`config.mk`:
```
export PLATFORM = asap7
export DESIGN_NAME = world_hour_scheduler_flat
export DESIGN_NICKNAME = d
export VERILOG_FILES = /design/src/rtl/world_hour_scheduler_if.sv /design/src/rtl/world_hour_scheduler.sv /design/src/flat_wrapper.sv
export SDC_FILE = /design/constraint.sdc
export NUM_CORES = 1
export LEC_CHECK = 0
export ABC_CLOCK_PERIOD_IN_PS = 527
export BUFFER_PORTS_ARGS = -buffer_cell BUFx2_ASAP7_75t_R
export CORE_MARGIN = 1
export CORE_UTILIZATION = 35
export CORNER = TC
export CTS_CLUSTER_DIAMETER = 5
export DETAILED_ROUTE_END_ITERATION = 6
export PLACE_DENSITY = 0.53
export SLEW_MARGIN = 5
export SYNTH_ARGS = -nofsm -noshare
export SYNTH_HDL_FRONTEND = slang
export SYNTH_SLANG_ARGS = --single-unit
```
`constraint.sdc`:
```
# times in ps, capacitances in fF
create_clock -name clk -period 527 [get_ports clk]
set_input_delay 52.7 -clock clk [delete_from_list [all_inputs] [get_ports clk]]
set_output_delay 52.7 -clock clk [all_outputs]
set_load 1 [all_outputs]
```
`src/rtl/world_hour_scheduler_if.sv`:
```
// Converter bus between the hour scheduler and the shared hour-transfer converter.
interface world_hour_scheduler_if;
   logic [2:0] w_count;
   logic [6:0] hour_conv;
   logic [6:0] hour_w;

   modport master (output w_count, output hour_conv, input hour_w);
   modport slave  (input w_count, input hour_conv, output hour_w);
endinterface

```
`src/rtl/world_hour_scheduler.sv`:
```
// Time-shares the hour-transfer converter across four cities, shadows the results
// and commits them atomically to the display table.
//
// state  | meaning
// IDLE   | wait for a local-hour change (or the post-reset INIT) with a valid hour
// SWEEP  | step the converter select 0..3, capturing one city per clock into shadow
// COMMIT | copy shadow into the display table in one edge, pulse done
module world_hour_scheduler #(
   parameter int NCITY = 4
) (
   input  logic                  clk,
   input  logic                  reset,
   input  logic [6:0]            hour,
   input  logic                  city_btn,
   world_hour_scheduler_if.master conv,
   output logic [1:0]            disp_sel,
   output logic [6:0]            disp_hour,
   output logic                  busy,
   output logic                  done,
   output logic                  err
);

   typedef enum logic [1:0] {IDLE, SWEEP, COMMIT} state_t;

   localparam logic [2:0] LAST_CITY = 3'(NCITY - 1);

   state_t     state;
   logic       init;
   logic       trigger;
   logic [6:0] shadow     [NCITY];
   logic [6:0] disp_table [NCITY];

   assign err       = (hour > 7'd23);
   assign trigger   = ((hour != conv.hour_conv) || init) && !err;
   assign disp_hour = disp_table[disp_sel];

   always_ff @(posedge clk) begin
      if (reset) begin
         state          <= IDLE;
         init           <= 1'b1;
         conv.w_count   <= 3'd0;
         conv.hour_conv <= 7'd0;
         disp_sel       <= 2'd0;
         busy           <= 1'b0;
         done           <= 1'b0;
         for (int i = 0; i < NCITY; i++) begin
            shadow[i]     <= 7'd0;
            disp_table[i] <= 7'd0;
         end
      end else begin
         done <= 1'b0;
         if (city_btn)
            disp_sel <= disp_sel + 2'd1;

         case (state)
            IDLE: begin
               if (trigger) begin
                  conv.hour_conv <= hour;
                  conv.w_count   <= 3'd0;
                  init           <= 1'b0;
                  busy           <= 1'b1;
                  state          <= SWEEP;
               end
            end
            SWEEP: begin
               shadow[conv.w_count[1:0]] <= conv.hour_w;
               if (conv.w_count == LAST_CITY) begin
                  conv.w_count <= 3'd0;
                  busy         <= 1'b0;
                  done         <= 1'b1;
                  state        <= COMMIT;
               end else begin
                  conv.w_count <= conv.w_count + 3'd1;
               end
            end
            COMMIT: begin
               // done is already high for this cycle; the table lands on this edge
               for (int i = 0; i < NCITY; i++)
                  disp_table[i] <= shadow[i];
               state <= IDLE;
            end
            default: state <= IDLE;
         endcase
      end
   end

endmodule

```
`src/flat_wrapper.sv`:
```
// flat-port wrapper written by rule: the top's interface ports become plain ports
module world_hour_scheduler_flat 
#(
   parameter int NCITY = 4
)
  (clk, reset, hour, city_btn, disp_sel, disp_hour, busy, done, err, conv_w_count, conv_hour_conv, conv_hour_w);
  world_hour_scheduler_if conv_i ();
  input  logic clk;
  input  logic reset;
  input  logic [6:0] hour;
  input  logic city_btn;
  output logic [1:0] disp_sel;
  output logic [6:0] disp_hour;
  output logic busy;
  output logic done;
  output logic err;
  output wire logic [$bits(conv_i.w_count)-1:0] conv_w_count;
  output wire logic [$bits(conv_i.hour_conv)-1:0] conv_hour_conv;
  input wire logic [$bits(conv_i.hour_w)-1:0] conv_hour_w;
  assign conv_w_count = conv_i.w_count;
  assign conv_hour_conv = conv_i.hour_conv;
  assign conv_i.hour_w = conv_hour_w;
  world_hour_scheduler #(.NCITY(NCITY)) u_core (.clk(clk), .reset(reset), .hour(hour), .city_btn(city_btn), .conv(conv_i), .disp_sel(disp_sel), .disp_hour(disp_hour), .busy(busy), .done(done), .err(err));
endmodule
```
==> reports/metrics.cfg, run 1 <==
[status]
run_status=complete, no violations

[finish]
finalNetCount=354
fin_cells=425
synthToLayoutAreaGrowth_pct=11.8
n_fill_cell=604
post-route-util_pct=39.7
drive_gt1_share_pct=29.0
multi_input_area_um2=20.0
layout_common_cells=DFFHQNx1, INVx1, BUFx2, OAI22x1, AO21x1
final_cell_area_um2=51.2
antenna_cells=0
register_area_um2=21.9
final_common_cell=DFFHQNx1

[power_and_ir_drop]
sw_frac_of_total_pct=23.9
power.switching_mw=0.0772
pwr-share-clk_pct=36.9
fin_total_pwr_mw=0.323
power_frac_comb_pct=7.9
ir_worst_vdd_mv=2.32
internal_power_mw=0.246
power_per_cell_area_nw_per_um2=6310
power.share.sequential_pct=55.2
leakagePower_nw=44.0

[global_route]
grt_pass1_wl_um=1250
first_global_vias=2544
gr-usage-all-layers_pct=5.54
grt.overflow.total=0
grt_start_max_net_pins=29

[sta]
rsz_0062_raised_after_global_routing=no
worst_clock_skew_ps=4.26
timing_worst_slew_pin_value_ps=223
totalNegativeSetupSlack_ps=0
report.final.setup_viol=0
worst_slack_ps=157
slew_headroom_pct=30.2
hold_ws_ps=13.3
fin_crit_sh_pct=70.2
final_period_minus_worst_setup_slack_ps=370
maxSlewViolCount=0
clock.fmax_ghz=2.70
report.final.hold_viol_count=0

[logic_synthesis]
synth_comb_area_leader=compound AO/OA/AOI/OAI gates
synth.avg_cell_area_um2=0.149
yosysUniqueCellTypes=32
post-synth-top-area-fraction_pct=47.7
syn_warnings=1
ys_seq_elements=75
netlist_area_um2=45.9
yosysSeqAreaShare_pct=47.7
post_synth_xor_area_fraction_pct=2.80
netlist_instances=307
synth_simple_gate_area_share_pct=10.9
top_cells_by_area_in_the_synthesized_netlist=DFFHQNx1, OAI22x1, AO21x1, OAI21x1, AOI211x1
mappedNetlistNets=324
synth_compound_gate_area_share_pct=29.9
async_reset_ff_share_pct=0
synth_area_leader_cell=DFFHQNx1
synth-adder-area-share_pct=0
synthFlopType=DFFHQNx1

[clock_tree]
cts.htree.levels=3
cts_root_buffer=BUFx4
cts_made_buffers=9
postCtsSetupRepairBufs=0
cts_max_path_buffers=2
cts_tree=built
clkSinkCount=75
post_cts_resize_count=0
insertion_delay_ps=63
clk_transition_reported_paths_ps=25
cts.hold.buffers_added=0

[floorplan]
dieArea_um2=181
die_width_um=13.4
start_util_pct=35.5
die_height_um=13.4
io-pin-count=39
num_rows=42
core_region_area_um2=129

[detailed_routing]
firstDrtPassIters=3
drt-total-wl_um=775
initial_drc_count=73
drc=0
wire_length_per_cell_um=1.82
drt-vias-per-instance=6.40
ant_nets=0
num_vias=2721

[setup_path]
worstSetupEndpointType=output pin
arrival_ps=317
timing_worst_setup_path_type=flip-flop to output pin
timing.critical_path.required_ps=474
critical_path.max_fanout=28
sort_of_element_at_the_start_of_the_critical_path=flip-flop

[placed_design]
place_ws_ps=225
dpl.cell_count=410
post_dp_cell_area_um2=49.4
place.detailed.hpwl_um=565
buffer_ports.inserted=38
globalplace.congestion=0.515

[flow_run]
max_cap_viols=0

[hold_path]
timing.hold.worst.class=primary input to flip-flop

==> per-layer routing <==
| metal | vias up | share of wire, % | routed length, um | global-route usage [%] |
|---|---|---|---|---|
| M1 | 1127 | - | - | - |
| M5 | 0 | 4.1 | 32 | 2.55 |
| M7 | - | 0 | 0 | 0 |
| M3 | 90 | 42 | 327 | 9.32 |
| M4 | 33 | 5.2 | 40 | 1.62 |
| M6 | 0 | 0 | 0 | 0 |
| M2 | 1471 | 48 | 375 | 13.9 |
==> power by group through the flow <==
| stage | Clock (mW) | Combinational [mW] | Sequential [mW] |
|---|---|---|---|
| 3_3_place_gp | 0 | 0.0257 | 0.186 |
| 5_1_grt | 0.126 | 0.0271 | 0.179 |
| 4_1_cts | 0.121 | 0.0259 | 0.179 |
| 2_1_floorplan | 0 | 0.0212 | 0.184 |
| 6_report | 0.120 | 0.0255 | 0.178 |
| 3_5_place_dp | 0 | 0.0258 | 0.186 |
==> registers in the layout, summed over array words and instances (netlist names), named ones only <==
register,cells
u_core.disp_table,28
u_core.shadow,28
u_core.conv.hour_conv,7
u_core.conv.w_count,3
u_core.disp_sel,2
u_core.state,2
u_core.busy,1
u_core.done,1
u_core.init,1
==> layout make-up <==
type / instances / share of cell area [%]
Clock inverter: 3 / 0.427
Inverter: 43 / 3.70
Tap cell: 84 / 4.78
Timing Repair Buffer: 42 / 6.20
Clock buffer: 12 / 3.19
Multi-Input combinational cell: 166 / 39.0
Sequential cell: 75 / 42.7
==> cells by family (layout without fill, tap and decap cells) <==
logic type,after synthesis,after routing
XOR/XNOR,8,8
AND/OR/NAND/NOR,45,45
flip-flops,75,75
buffers and inverters,66,100
AO/OA/AOI/OAI,113,113
==> synth_stat cells (2+ instances only) <==
cell       n
OA211x2    7
AND3x2     2
DFFHQNx1  75
AND3x1     2
AO32x1     7
OR3x1      4
AOI211x1  11
OA21x2    14
OAI21x1   17
NOR3x1     7
BUFx3      8
NAND2x1    8
AND4x1     3
NOR2x1     8
AND2x2     4
OR5x1      2
INVx1     42
XOR2x2     7
BUFx6f     4
AO21x1    26
BUFx2     11
OAI22x1   28
==> worst max-delay path, cell delays in order, from the launching register on <==
cell	delay [ps]
DFFHQNx1	146
NAND2x1	17
OA211x2	43
AO21x1	24
BUFx2	20
==> final timing paths <==
check	startpoint	slack, ps	endpoint	depth (start not counted)
worst min register to register	u_core.shadow[3][1]	50	u_core.disp_table[3][1]	1
worst max-delay path	flip-flop	157	disp_hour[4]	4
worst min-delay path	conv_hour_w[6]	13	u_core.shadow[0][6]	2
worst max register to register	u_core.state[1]	239	u_core.disp_table[0][1]	4
Power figures use the tool's default switching activity.
==> run 2: changes to the inputs <==
--- a/config.mk
+++ b/config.mk
@@ -5,7 +5,7 @@
 export SDC_FILE = /design/constraint.sdc
 export NUM_CORES = 1
 export LEC_CHECK = 0
-export ABC_CLOCK_PERIOD_IN_PS = 527
+export ABC_CLOCK_PERIOD_IN_PS = 360
 export BUFFER_PORTS_ARGS = -buffer_cell BUFx2_ASAP7_75t_R
 export CORE_MARGIN = 1
 export CORE_UTILIZATION = 35
==> constraint.sdc (replaced) <==
# times in ps, capacitances in fF
create_clock -name clk -period 360 [get_ports clk]
set_input_delay 36 -clock clk [delete_from_list [all_inputs] [get_ports clk]]
set_output_delay 36 -clock clk [all_outputs]
set_load 1 [all_outputs]
==> reports/metrics.cfg, run 2 (same netlist as run 1, synthesis figures left out) <==
[floorplan]
die_height_um=13.4  ; unchanged
num_rows=42  ; unchanged
start_util_pct=35.5  ; unchanged
core_region_area_um2=129  ; unchanged
die_width_um=13.4  ; unchanged
io-pin-count=39  ; unchanged
dieArea_um2=181  ; unchanged

[sta]
timing_worst_slew_pin_value_ps=134  ; was 223 ps
worst_slack_ps=28.6  ; was 157 ps
clock.fmax_ghz=3.02
maxSlewViolCount=0  ; unchanged
report.final.hold_viol_count=0  ; unchanged
totalNegativeSetupSlack_ps=0  ; unchanged
report.final.setup_viol=0  ; unchanged
rsz_0062_raised_after_global_routing=no  ; unchanged
slew_headroom_pct=58.0  ; was 30.2%
worst_clock_skew_ps=4.08  ; was 4.26 ps
fin_crit_sh_pct=92.1
final_period_minus_worst_setup_slack_ps=331

[global_route]
grt_start_max_net_pins=29  ; unchanged
grt.overflow.total=0  ; unchanged
gr-usage-all-layers_pct=5.85  ; was 5.54%
first_global_vias=2683  ; was 2544
grt_pass1_wl_um=1320  ; was 1250 um

[setup_path]
arrival_ps=295  ; was 317 ps
timing_worst_setup_path_type=flip-flop to output pin  ; unchanged
worst-path-buf-inv=2  ; was 1
sort_of_element_at_the_start_of_the_critical_path=flip-flop  ; unchanged
critical_path.top_delay_family=flip-flops  ; unchanged
worst_path_largest_cell_delay_ps=98  ; was 146 ps
reg2reg_slack_ps=93  ; was 239 ps
critical_path.cell_chain=BUFx6f, NAND2x1, OA211x2, AO21x1, BUFx2  ; was NAND2x1, OA211x2, AO21x1, BUFx2
reg2reg_depth=4  ; unchanged
worstSetupEndpointType=output pin  ; unchanged
timing.critical_path.required_ps=324  ; was 474 ps
critical_path.max_fanout=18  ; was 28
crit_cells=5  ; was 4
timing.critical_path.slowest_stage_cell=DFFHQNx1  ; unchanged

[placed_design]
globalplace.congestion=0.512  ; was 0.515
place_ws_ps=86.1  ; was 225 ps
dpl.cell_count=414  ; was 410
place.detailed.hpwl_um=561  ; was 565 um
buffer_ports.inserted=38  ; unchanged

[detailed_routing]
drc=0  ; unchanged
drt-total-wl_um=805  ; was 775 um
num_vias=2822  ; was 2721
m4RoutedLength_um=36  ; was 40 um
wire_length_per_cell_um=1.83  ; was 1.82 um
wl_m2_um=372  ; was 375 um
firstDrtPassIters=3  ; unchanged
ant_nets=0  ; unchanged
m3_length_um=368  ; was 327 um
drt-vias-per-instance=6.41  ; was 6.40
initial_drc_count=71  ; was 73

[finish]
layout_common_cells=DFFHQNx1, BUFx2, INVx1, OAI22x1, AO21x1  ; was DFFHQNx1, INVx1, BUFx2, OAI22x1, AO21x1
finalNetCount=368  ; was 354
final_common_cell=DFFHQNx1  ; unchanged
fin_cells=440  ; was 425
synthToLayoutAreaGrowth_pct=14.0  ; was 11.8%
antenna_cells=0  ; unchanged
top_regs=u_core.disp_table (28), u_core.shadow (28), u_core.conv.hour_conv (7)  ; unchanged
multi_input_area_um2=20.0  ; unchanged
n_fill_cell=642  ; was 604
drive_gt1_share_pct=32.0  ; was 29.0%
register_area_um2=21.9  ; unchanged

[status]
run_status=complete, no violations  ; unchanged

[power_and_ir_drop]
leakagePower_nw=45.3  ; was 44.0 nW
power_per_cell_area_nw_per_um2=9000  ; was 6310 nW/um2
ir_worst_vdd_mv=2.73  ; was 2.32 mV

[clock_tree]
clk_transition_reported_paths_ps=23  ; was 25 ps
postCtsSetupRepairBufs=0  ; unchanged
cts.hold.buffers_added=10  ; was 0
insertion_delay_ps=63  ; about the same
cts_made_buffers=9  ; unchanged
cts_tree=built  ; unchanged
clkSinkCount=75  ; unchanged
cts_max_path_buffers=2  ; unchanged
post_cts_resize_count=0  ; unchanged
cts_root_buffer=BUFx4  ; unchanged
cts.htree.levels=3  ; unchanged

[hold_path]
timing.hold.worst.class=primary input to flip-flop  ; unchanged
whs_path_depth=3  ; was 2

[flow_run]
max_cap_viols=0  ; unchanged

## run 2: cell count changes in the layout (fill, tap and decap cells not counted), sizes merged
cell / previous run / this run
BUF: 54 / 70
INV: 46 / 45
## run 2: where the power goes
part	total (mW)	internal [mW]	switching [mW]
registers	0.259	0.253	0.00624
logic	0.0424	0.0191	0.0233
clock network	0.169	0.0837	0.0850
total	0.471	0.356	0.115
## run 2: worst register-to-register path, stage delays in order (launching register included)
cell and delay (ps):
DFFHQNx1 63, XOR2x2 40, AND4x1 56, AO21x2 57, AND4x2 42
## run 2: final timing paths
kind,startpoint,end
setup / recovery,flip-flop,disp_hour[4]
setup reg to reg,u_core.conv.hour_conv[2],u_core.conv.w_count[2]
hold / removal,hour[3],u_core.conv.hour_conv[3]
hold reg to reg,u_core.shadow[0][0],u_core.disp_table[0][0]
## run 2: through the flow
step	utilization, %	power, mW	hold WS [ps]	cell area (um2)
2_1_floorplan	-	0.300	43.0	45.9
3_3_place_gp	38.5	0.311	52.1	49.7
3_5_place_dp	38.5	0.311	52.4	49.7
4_1_cts	40.5	0.474	1.76	52.3
5_1_grt	40.5	0.485	1.69	52.3
6_report	40.5	0.471	2.57	52.3
## run 2: layer usage
layer	share of wire (%)	GRT usage (%)
M7	0	0
M5	3.2	2.06
M4	4.5	2.06
M3	46	10.4
M2	46	14.3
M6	0	0
## run 2: cell type report
cell class,count,share of cell area [%]
Tap cell,84,4.68
Inverter,43,3.63
Clock inverter,2,0.335
Clock buffer,14,3.12
Multi-Input combinational cell,166,38.3
Timing Repair Buffer,56,8.14
Sequential cell,75,41.8
==> run 3: changes to the inputs <==
--- a/config.mk
+++ b/config.mk
@@ -8,11 +8,11 @@
 export ABC_CLOCK_PERIOD_IN_PS = 360
 export BUFFER_PORTS_ARGS = -buffer_cell BUFx2_ASAP7_75t_R
 export CORE_MARGIN = 1
-export CORE_UTILIZATION = 35
+export CORE_UTILIZATION = 40
 export CORNER = TC
 export CTS_CLUSTER_DIAMETER = 5
 export DETAILED_ROUTE_END_ITERATION = 6
-export PLACE_DENSITY = 0.53
+export PLACE_DENSITY = 0.59
 export SLEW_MARGIN = 5
 export SYNTH_ARGS = -nofsm -noshare
 export SYNTH_HDL_FRONTEND = slang
==> constraint.sdc (replaced) <==
# times in ps, capacitances in fF
create_clock -name clk -period 360 [get_ports clk]
set_input_delay 36 -clock clk [delete_from_list [all_inputs] [get_ports clk]]
set_output_delay 36 -clock clk [all_outputs]
set_load 10 [all_outputs]
==> reports/metrics.cfg, run 3 (same netlist as run 1, synthesis figures left out) <==
[status]
run_status=complete, no violations  ; unchanged

[global_route]
gr-usage-all-layers_pct=6.02  ; was 5.85%
grt.overflow.total=0  ; unchanged
grt_pass1_wl_um=1270  ; was 1320 um
grt_start_max_net_pins=29  ; unchanged
first_global_vias=2784  ; was 2683

[floorplan]
num_rows=39  ; was 42
die_width_um=12.7  ; was 13.4 um
dieArea_um2=161  ; was 181 um2
core_region_area_um2=112  ; was 129 um2
start_util_pct=40.9  ; was 35.5%
io-pin-count=39  ; unchanged
die_height_um=12.7  ; was 13.4 um

[clock_tree]
cts_made_buffers=9  ; unchanged
cts_tree=built  ; unchanged
clkSinkCount=75  ; unchanged
cts_max_path_buffers=2  ; unchanged
postCtsSetupRepairBufs=0  ; unchanged
insertion_delay_ps=62  ; was 63 ps
cts_root_buffer=BUFx4  ; unchanged
clk_transition_reported_paths_ps=24  ; was 23 ps
post_cts_resize_count=0  ; unchanged
cts.htree.levels=3  ; unchanged
cts.hold.buffers_added=12  ; was 10

[finish]
top_regs=u_core.disp_table (28), u_core.shadow (28), u_core.conv.hour_conv (7)  ; unchanged
layout_common_cells=DFFHQNx1, BUFx2, INVx1, OAI22x1, AO21x1  ; unchanged
finalNetCount=368  ; unchanged
register_area_um2=21.9  ; unchanged
drive_gt1_share_pct=32.0  ; unchanged
multi_input_area_um2=20.0  ; unchanged
final_common_cell=DFFHQNx1  ; unchanged
antenna_cells=0  ; unchanged
fin_cells=434  ; was 440
n_fill_cell=557  ; was 642
post-route-util_pct=46.3  ; was 40.5%
synthToLayoutAreaGrowth_pct=13.1  ; was 14.0%

[setup_path]
timing_worst_setup_path_type=flip-flop to output pin  ; unchanged
crit_end=disp_hour[3]  ; was disp_hour[4]
reg2reg_to=u_core.conv.w_count[2]  ; unchanged
timing.critical_path.required_ps=324  ; about the same
critical_path.max_fanout=28  ; was 18
arrival_ps=282  ; was 295 ps
sort_of_element_at_the_start_of_the_critical_path=flip-flop  ; unchanged
worstSetupEndpointType=output pin  ; unchanged
reg2reg_slack_ps=85  ; was 93 ps
reg2reg_depth=4  ; unchanged
reg2reg_from=u_core.conv.hour_conv[2]  ; unchanged

[sta]
hold_ws_ps=10.4  ; was 2.57 ps
clock.fmax_ghz=3.15  ; was 3.02 GHz
final_period_minus_worst_setup_slack_ps=318  ; was 331 ps
slew_headroom_pct=51.6  ; was 58.0%
timing_worst_slew_pin_value_ps=155  ; was 134 ps
totalNegativeSetupSlack_ps=0  ; unchanged
report.final.setup_viol=0  ; unchanged
fin_crit_sh_pct=88.3  ; was 92.1%
maxSlewViolCount=0  ; unchanged
worst_clock_skew_ps=3.64  ; was 4.08 ps
report.final.hold_viol_count=0  ; unchanged
rsz_0062_raised_after_global_routing=no  ; unchanged

[hold_path]
timing.hold.worst.class=primary input to flip-flop  ; unchanged
holdCritStartpoint=reset  ; was hour[3]

[detailed_routing]
m4RoutedLength_um=40  ; was 36 um
num_vias=2792  ; was 2822
wl_m2_um=326  ; was 372 um
initial_drc_count=58  ; was 71
drt-total-wl_um=753  ; was 805 um
drt-vias-per-instance=6.43  ; was 6.41
wire_length_per_cell_um=1.74  ; was 1.83 um
firstDrtPassIters=4  ; was 3
ant_nets=0  ; unchanged
m3_length_um=358  ; was 368 um
drc=0  ; unchanged

[power_and_ir_drop]
fin_total_pwr_mw=0.470  ; was 0.471 mW
leakagePower_nw=44.6  ; was 45.3 nW
power_per_cell_area_nw_per_um2=9060  ; was 9000 nW/um2
ir_worst_vdd_mv=2.53  ; was 2.73 mV

[placed_design]
globalplace.congestion=0.530  ; was 0.512
dpl.cell_count=406  ; was 414
place.detailed.hpwl_um=532  ; was 561 um
buffer_ports.inserted=38  ; unchanged

[flow_run]
max_cap_viols=0  ; unchanged

run 3: stage by stage:
stage                     cell area (um2)  setup slack (ps)
after floorplan                      45.9              84.8
after global placement               49.3              81.7
after detailed placement             49.3              80.2
after CTS                            51.9              38.7
after global routing                 51.9              29.2
final                                51.9              42.2
run 3: cell type report:
| class | instances | share of cell area, % |
|---|---|---|
| Sequential cell | 75 | 42.2 |
| Clock buffer | 11 | 2.39 |
| Timing Repair Buffer | 56 | 8.04 |
| Tap cell | 78 | 4.38 |
| Inverter | 43 | 3.65 |
| Clock inverter | 5 | 0.815 |
| Multi-Input combinational cell | 166 | 38.6 |
run 3: how the worst min path moves through the flow:
stage / endpoint / slack, ps / depth (start not counted)
6_report: u_core.state[0] / 10 / 2
5_1_grt: u_core.busy / 10 / 2
4_1_cts: u_core.state[0] / 9 / 2
3_5_place_dp: u_core.disp_table[3][1] / 52 / 1
3_3_place_gp: u_core.disp_table[3][1] / 52 / 1
2_1_floorplan: u_core.shadow[3][0] / 43 / 1
run 3: metal layers:
layer  GRT usage (%)  vias to the layer above  share of wire (%)
M3              11.8                       80                 48
M4              1.83                       35                5.3
M7                 0                        -                  0
M5              2.34                        0                3.6
M2              13.6                     1521                 43
M1                 -                     1156                  -
M6                 0                        0                  0
run 3: power by group:
part | internal, mW | switching [mW]
combinational | 0.0193 | 0.0350
clock | 0.0684 | 0.0887
sequential | 0.253 | 0.00533
run 3: critical path: stages, from the launching register on:
cell,delay [ps]
DFFHQNx1,53
BUFx3,49
NAND2x1,14
OA211x2,37
AO21x1,25
BUFx2,37
